[src/rtl/demux_vc.sv]
// demux_vc: 1-to-4 word demultiplexer with a single-word hold stage.
// The top two bits of each word select the destination; a paused
// destination parks the word in a hold register until its pause clears.
module demux_vc #(
    parameter int unsigned DATA_W = 10
) (
    input  logic              clk,
    input  logic              reset,
    input  logic              state,
    input  logic              valid_in,
    input  logic [DATA_W-1:0] data_in,
    input  logic [3:0]        pause,
    output logic              stall,
    output logic [DATA_W-1:0] Out0,
    output logic [DATA_W-1:0] Out1,
    output logic [DATA_W-1:0] Out2,
    output logic [DATA_W-1:0] Out3,
    output logic [3:0]        push,
    output logic [7:0]        word_count
);

    typedef enum logic {
        IDLE = 1'b0,
        HOLD = 1'b1
    } fsm_t;

    fsm_t              fsm_q, fsm_d;
    logic [DATA_W-1:0] hold_data_q, hold_data_d;
    logic [1:0]        hold_dest_q, hold_dest_d;
    logic [DATA_W-1:0] out_q [4];
    logic [DATA_W-1:0] out_d [4];
    logic [3:0]        push_q, push_d;
    logic [7:0]        word_count_q, word_count_d;

    logic [1:0]        in_dest;
    logic              accept;

    assign in_dest = data_in[DATA_W-1:DATA_W-2];

    // Input is refused while a word is held, while paused by mode, or in reset
    always_comb begin
        stall  = (fsm_q == HOLD) || !state || reset;
        accept = valid_in && !stall;
    end

    // Next-state: route the accepted word, park it, or release the held word
    always_comb begin
        fsm_d       = fsm_q;
        hold_data_d = hold_data_q;
        hold_dest_d = hold_dest_q;
        out_d       = out_q;
        push_d      = '0;

        case (fsm_q)
            IDLE: begin
                if (accept) begin
                    if (!pause[in_dest]) begin
                        out_d[in_dest]  = data_in;
                        push_d[in_dest] = 1'b1;
                    end else begin
                        hold_data_d = data_in;
                        hold_dest_d = in_dest;
                        fsm_d       = HOLD;
                    end
                end
            end
            HOLD: begin
                // Release depends only on the held destination's pause, not on mode
                if (!pause[hold_dest_q]) begin
                    out_d[hold_dest_q]  = hold_data_q;
                    push_d[hold_dest_q] = 1'b1;
                    fsm_d               = IDLE;
                end
            end
            default: fsm_d = IDLE;
        endcase

        word_count_d = word_count_q + {7'b0, |push_d};
    end

    // State and output registers with synchronous reset
    always_ff @(posedge clk) begin
        if (reset) begin
            fsm_q        <= IDLE;
            hold_data_q  <= '0;
            hold_dest_q  <= '0;
            for (int unsigned i = 0; i < 4; i++) begin
                out_q[i] <= '0;
            end
            push_q       <= '0;
            word_count_q <= '0;
        end else begin
            fsm_q        <= fsm_d;
            hold_data_q  <= hold_data_d;
            hold_dest_q  <= hold_dest_d;
            for (int unsigned i = 0; i < 4; i++) begin
                out_q[i] <= out_d[i];
            end
            push_q       <= push_d;
            word_count_q <= word_count_d;
        end
    end

    assign Out0       = out_q[0];
    assign Out1       = out_q[1];
    assign Out2       = out_q[2];
    assign Out3       = out_q[3];
    assign push       = push_q;
    assign word_count = word_count_q;

endmodule

[config.mk]
export PLATFORM = ihp-sg13g2
export DESIGN_NAME = demux_vc
export DESIGN_NICKNAME = d
export VERILOG_FILES = /design/src/rtl/demux_vc.sv
export SDC_FILE = /design/constraint.sdc
export NUM_CORES = 1
export LEC_CHECK = 0
export ABC_AREA = 1
export BUFFER_PORTS_ARGS = -buffer_cell sg13g2_buf_4
export CORE_MARGIN = 17
export CORE_UTILIZATION = 45
export CTS_BUF_LIST = sg13g2_buf_4 sg13g2_buf_8
export CTS_CLUSTER_SIZE = 7
export DETAILED_ROUTE_END_ITERATION = 10
export PLACE_DENSITY = 0.7
export SLEW_MARGIN = 30
export SYNTH_ARGS = -nofsm -noshare
export SYNTH_HDL_FRONTEND = slang
export SYNTH_SLANG_ARGS = --single-unit
[constraint.sdc]
create_clock -name clk -period 3.9 [get_ports clk]
set_input_delay 0.195 -clock clk [delete_from_list [all_inputs] [get_ports clk]]
set_output_delay 0.195 -clock clk [all_outputs]
set_load 0.1 [all_outputs]
==> results.py, run 1 <==
metrics = {
    "power": {
        "p_leak_uw": 0.2857,
        "powerDensity_nw_per_um2": 206.9,
        "total_power_uw": 1429,
        "vdd.ir_drop.worst_mv": 3.048,
    },
    "timing": {
        "hold_viol": 0,
        "setup_violations": 0,
        "skew_ns": 0.002961,
        "fin_crit_ns": 1.619,
        "post-route-period-util_pct": 41.51,
        "max-slew-margin-rel_pct": 83.45,
        "fin_ws_ns": 2.281,
        "fmax_ghz": 0.6178,
        "setup_tns_ns": 0,
        "drv_fanout": 1,
        "worstMarginPinSlew_ns": 0.4149,
        "rsz0062_at_grt": "false",
        "maxSlewViolCount": 0,
    },
    "yosys": {
        "syn_avg_cell_area_um2": 16.14,
        "synth_mux_area_share_pct": 0,
        "ys_types": 26,
        "yosys_warnings": 1,
        "synth_comb_area_leader": "compound AO/OA/AOI/OAI gates",
        "synth_area_um2": 5068,
        "yosysSeqAreaShare_pct": 56.08,
        "ys_dominant_reg_cell": "dfrbpq_1",
        "synth_top_area_share_pct": 56.08,
        "yosys_register_bits": 58,
        "synth_area_leaders": "dfrbpq_1, a21oi_1, o21ai_1",
        "yosys.area_share.simple_pct": 13.79,
        "synthCells": 314,
        "synthXorXnorAreaFrac_pct": 0,
        "synth.largest_area_cell": "dfrbpq_1",
        "synth_compound_area_share_pct": 23.29,
        "yosysMostFrequentCell": "dfrbpq_1",
        "yosys-top-cells-count": "dfrbpq_1, a21oi_1, o21ai_1",
    },
    "worst_setup_path": {
        "cp_max_fo": 8,
        "end_kind": "register",
        "r2r-start": "hold_data_q[9]",
        "startpoint_type": "register",
        "r2r_slack_ns": 2.28,
        "worstSetupPathType": "reg -> reg",
        "critPathRequiredTime_ns": 4.11,
        "cp-startpoint": "hold_data_q[9]",
        "worst_ep_arrival_time_ns": 1.82,
        "r2r_cells": 11,
    },
    "die": {
        "dieArea_um2": 19630,
        "initial_core_util_pct": 47.02,
        "die_w_um": 140.1,
        "die_h_um": 140.1,
        "num_io_pins": 71,
        "taps": 0,
        "fp-row-count": 27,
        "core_um2": 10780,
    },
    "clocking": {
        "cts-root-buf": "buf_4",
        "clk_pin_slew_ns": 0.03,
        "htreeDepth": 4,
        "cts_tree": "built",
        "hold_buffers": 0,
        "cts.sinks": 58,
        "cts_resized": 0,
        "cts-buffers-inserted": 17,
        "clockBufferDepth": 2,
        "worstSkewPairLatency_ns": 0.33,
        "cts_setup_buffers": 0,
    },
    "layout": {
        "final_core_util_pct": 64.06,
        "area_growth_pct": 36.23,
        "num_antenna_cells": 0,
        "nNetsFinal": 482,
        "fillCellCount": 554,
        "drive_above_1_share_pct": 20.30,
        "fin_area_um2": 6904,
    },
    "hold_path": {
        "hold_path_class": "in -> reg",
        "min_delay_path_depth": 2,
        "hp-start": "reset",
    },
    "route": {
        "wl_um": 10600,
        "num_vias": 2569,
        "ant_nets": 0,
        "drt_first_pass_iters": 4,
        "wl_per_cell_um": 22.66,
        "vias_per_cell": 5.489,
        "post-route-drc-count": 0,
        "drt_iter0_markers": 161,
    },
    "place": {
        "hpwlAfterDp_um": 8585,
        "placed_area_um2": 6479,
        "dp_slack_ns": 2.310,
        "place.gp.congestion": 0.4929,
        "io_buffers": 66,
    },
    "global_route": {
        "grt_max_degree": 17,
        "grt_pass1_wl_um": 16380,
        "grt_pass1_vias": 2551,
        "track_usage_pct": 7.582,
        "overflow": 0,
        "antenna_found_initial": 0,
    },
    "outcome": {
        "failed_checks": "max-fanout violations",
        "status": "finished, violations left",
    },
    "job": {
        "maxCapViolations": 0,
    },
}
==> critical path, cell delays in order, from the launching register on <==
cell,delay (ns)
dfrbpq_1,0.28
inv_4,0.06
nor2_1,0.17
nand2_1,0.08
inv_1,0.13
a21o_1,0.11
nand2_1,0.09
inv_1,0.11
buf_1,0.14
buf_1,0.17
o21ai_1,0.08
a21oi_1,0.08
==> per-stage QoR <==
stage          instances  hold WS, ns
3_5_place_dp         445       0.2930
4_1_cts              468      0.03644
3_3_place_gp         445       0.2896
5_1_grt              468      0.03438
2_1_floorplan        374       0.2760
6_report             468      0.05076
==> power by group <==
part	total, µW	internal [µW]	switching (µW)
registers	827	821	6.41
logic	113	31.4	81.7
clock network	488	313	175
==> final timing paths <==
kind	to
worst max-delay path	Out2[3]
worst min-delay path	push[0]
worst max register to register	Out2[3]
worst min register to register	hold_data_q[2]
==> routing by layer <==
layer   wire length (µm)  vias up  global-route usage (%)
Metal1                 -     1378                       -
Metal2              5811     1134                   19.36
Metal3              4576       57                   11.86
Metal4               216        0                       0
Metal5                 0        -                       0
==> layout by cell type (no fill, tap or decap), drive strengths merged <==
cell      n
a21o      2
a21oi    46
a22oi    32
and2      1
buf     106
dfrbpq   58
inv      36
nand2    28
nand2b    1
nand3     8
nand4     2
nor2     24
nor2b    10
nor3      9
o21ai    43
tiehi    58
tielo     4
==> cell type report <==
cell class | instances | area (µm²) | area share [%]
Clock buffer | 17 | 391.9 | 5.677
Clock inverter | 6 | 32.66 | 0.4731
Inverter | 30 | 183.3 | 2.654
Multi-Input combinational cell | 206 | 1880 | 27.23
Sequential cell | 58 | 2841 | 41.16
Tie cell | 62 | 450.0 | 6.518
Timing Repair Buffer | 89 | 1125 | 16.29
==> cell families (layout without fill, tap and decap cells) <==
| kind of cell | Yosys count | count (layout) |
|---|---|---|
| and+or+nand+nor | 83 | 83 |
| DFF | 58 | 58 |
| buffers and inverters | 48 | 142 |
| other | 2 | 62 |
| AOI/OAI and AO/OA | 123 | 123 |
==> sequential cells by signal, indices dropped and copies added (netlist names) <==
register     cells
hold_data_q     10
Out1             9
Out2             9
Out3             9
Out0             8
word_count       8
push             4
fsm_q            1
Power figures use the tool's default switching activity.
==> run 2: changes to the inputs <==
- clock period: 3.9 -> 1.65 ns (I/O delays scaled with it)
==> results.py, run 2 (synthesis results as in run 1) <==
metrics = {
    "worst_setup_path": {
        "r2r_slack_ns": 0.10,
        "worstSetupPathType": "reg -> reg",
        "reg2reg_to": "word_count[7]",
        "r2r_cells": 12,
        "cp-startpoint": "hold_data_q[9]",
        "worst_ep_arrival_time_ns": 1.76,
        "cp_max_fo": 7,
        "end_kind": "register",
        "critPathRequiredTime_ns": 1.86,
        "r2r-start": "hold_data_q[9]",
        "startpoint_type": "register",
        "endpoint": "word_count[7]",
    },
    "clocking": {
        "worstSkewPairLatency_ns": 0.33,
        "cts-buffers-inserted": 17,
        "cts_tree": "built",
        "cts-root-buf": "buf_4",
        "htreeDepth": 4,
        "cts.sinks": 58,
        "clockBufferDepth": 2,
        "cts_resized": 0,
        "clk_pin_slew_ns": 0.03,
    },
    "power": {
        "p_leak_uw": 0.2751,
        "powerDensity_nw_per_um2": 477.3,
        "vdd.ir_drop.worst_mv": 8.368,
    },
    "timing": {
        "post-route-period-util_pct": 93.76,
        "drv_fanout": 1,
        "fin_ws_ns": 0.1030,
        "fin_crit_ns": 1.547,
        "worstMarginPinSlew_ns": 0.4197,
        "fmax_ghz": 0.6464,
        "setup_violations": 0,
        "maxSlewViolCount": 0,
        "skew_ns": 0.005437,
        "max-slew-margin-rel_pct": 83.26,
        "hold_viol": 0,
    },
    "route": {
        "wl_um": 10910,
        "drt_iter0_markers": 161,
        "wl_metal2_um": 5897,
        "dr_wl_metal4_um": 224,
        "post-route-drc-count": 0,
        "vias_per_cell": 5.322,
        "num_vias": 2629,
        "drt_first_pass_iters": 4,
        "ant_nets": 0,
        "wl_per_cell_um": 22.09,
        "route.metal3.wl_um": 4790,
    },
    "job": {
        "maxCapViolations": 0,
    },
    "die": {
        "core_um2": 10780,
        "fp-row-count": 27,
        "die_w_um": 140.1,
        "initial_core_util_pct": 47.02,
        "num_io_pins": 71,
        "die_h_um": 140.1,
        "taps": 0,
        "dieArea_um2": 19630,
    },
    "global_route": {
        "antenna_found_initial": 0,
        "grt_max_degree": 17,
        "grt_pass1_wl_um": 17040,
        "track_usage_pct": 7.875,
        "grt_pass1_vias": 2644,
        "overflow": 0,
    },
    "place": {
        "place.gp.congestion": 0.4779,
        "dp_cells": 449,
        "hpwlAfterDp_um": 8519,
        "placed_area_um2": 6535,
        "io_buffers": 66,
        "dp_slack_ns": 0.08473,
    },
    "layout": {
        "mostFrequentLayoutCells": "buf_4, tiehi, dfrbpq_1, a21oi_1, o21ai_1",
        "largest_reg_flops": 10,
        "nNetsFinal": 499,
        "area_growth_pct": 41.82,
        "final_common_cell": "buf_4",
        "num_antenna_cells": 0,
        "regMostFlops": "hold_data_q",
        "fin_area_um2": 7187,
        "finalNonFillerCells": 494,
        "drive_above_1_share_pct": 21.26,
    },
    "hold_path": {
        "hold_path_class": "in -> reg",
    },
    "outcome": {
        "failed_checks": "max-fanout violations",
        "status": "finished, violations left",
    },
}
run 2: cell count changes in the layout (fill, tap and decap cells not counted):
cell	delta
nand2_2	+4
dfrbpq_2	+1
buf_2	+1
inv_1	+5
nand2_1	-4
inv_2	+3
dfrbpq_1	-1
inv_4	+1
dlygate4sd3_1	+9
buf_1	+7
run 2: critical path: stages (launching register included):
cell      delay (ns)
dfrbpq_1        0.27
nor2_2          0.11
nand2_2         0.04
nand2_2         0.05
nor2_1          0.14
nand2_1         0.09
nand2_2         0.07
nand4_1         0.10
buf_2           0.12
nor3_2          0.14
nand3_1         0.13
nand2b_1        0.07
nor2b_2         0.10
run 2: stage by stage:
step | hold WS, ns | TNS, ns | util [%] | total power [µW]
final | 0.03425 | 0 | 66.68 | 3431
after global routing | 0.02222 | -0.01449 | 66.68 | 3549
after CTS | 0.02099 | 0 | 66.40 | 3456
after floorplan | 0.2147 | -1.210 | - | 2159
after detailed placement | 0.2936 | 0 | 60.64 | 2240
after global placement | 0.2872 | 0 | 60.64 | 2237
run 2: power breakdown:
| group | internal [µW] | switching, µW | total, µW |
|---|---|---|---|
| Clock | 757 | 436 | 1190 |
| Sequential | 1940 | 15.5 | 1960 |
| Combinational | 86.5 | 196 | 282 |
| Total | 2780 | 647 | 3430 |
run 2: worst min-delay path by stage:
stage	start	end	slack [ns]	cells past startpoint
floorplan	reset	word_count[0]	0.21	2
global route	data_in[9]	hold_data_q[9]	0.02	3
CTS	data_in[9]	hold_data_q[9]	0.02	3
global placement	Out1[8]	Out1[8]	0.29	2
detailed placement	hold_data_q[1]	hold_data_q[1]	0.29	2
finish	data_in[9]	hold_data_q[9]	0.03	3
run 2: what timing repair did:
action,in CTS,in global routing
hold buffers,9,0
endpoints found under the setup margin,0,2
setup buffers,0,4
hold endpoints to repair,9,0
run 2: cell type report:
| cell class | count | area [µm²] |
|---|---|---|
| Clock buffer | 17 | 391.9 |
| Multi-Input combinational cell | 206 | 1894 |
| Fill cell | 530 | 3591 |
| Timing Repair Buffer | 106 | 1332 |
| Sequential cell | 58 | 2843 |
| Clock inverter | 15 | 81.65 |
| Inverter | 30 | 194.1 |
| Tie cell | 62 | 450.0 |
run 2: layer usage:
layer,share of wire (%),GRT usage [%],up-vias
Metal5,0,0,-
Metal4,2.1,0.1185,0
Metal3,44,12.29,57
Metal2,54,20.02,1154
Metal1,-,-,1418
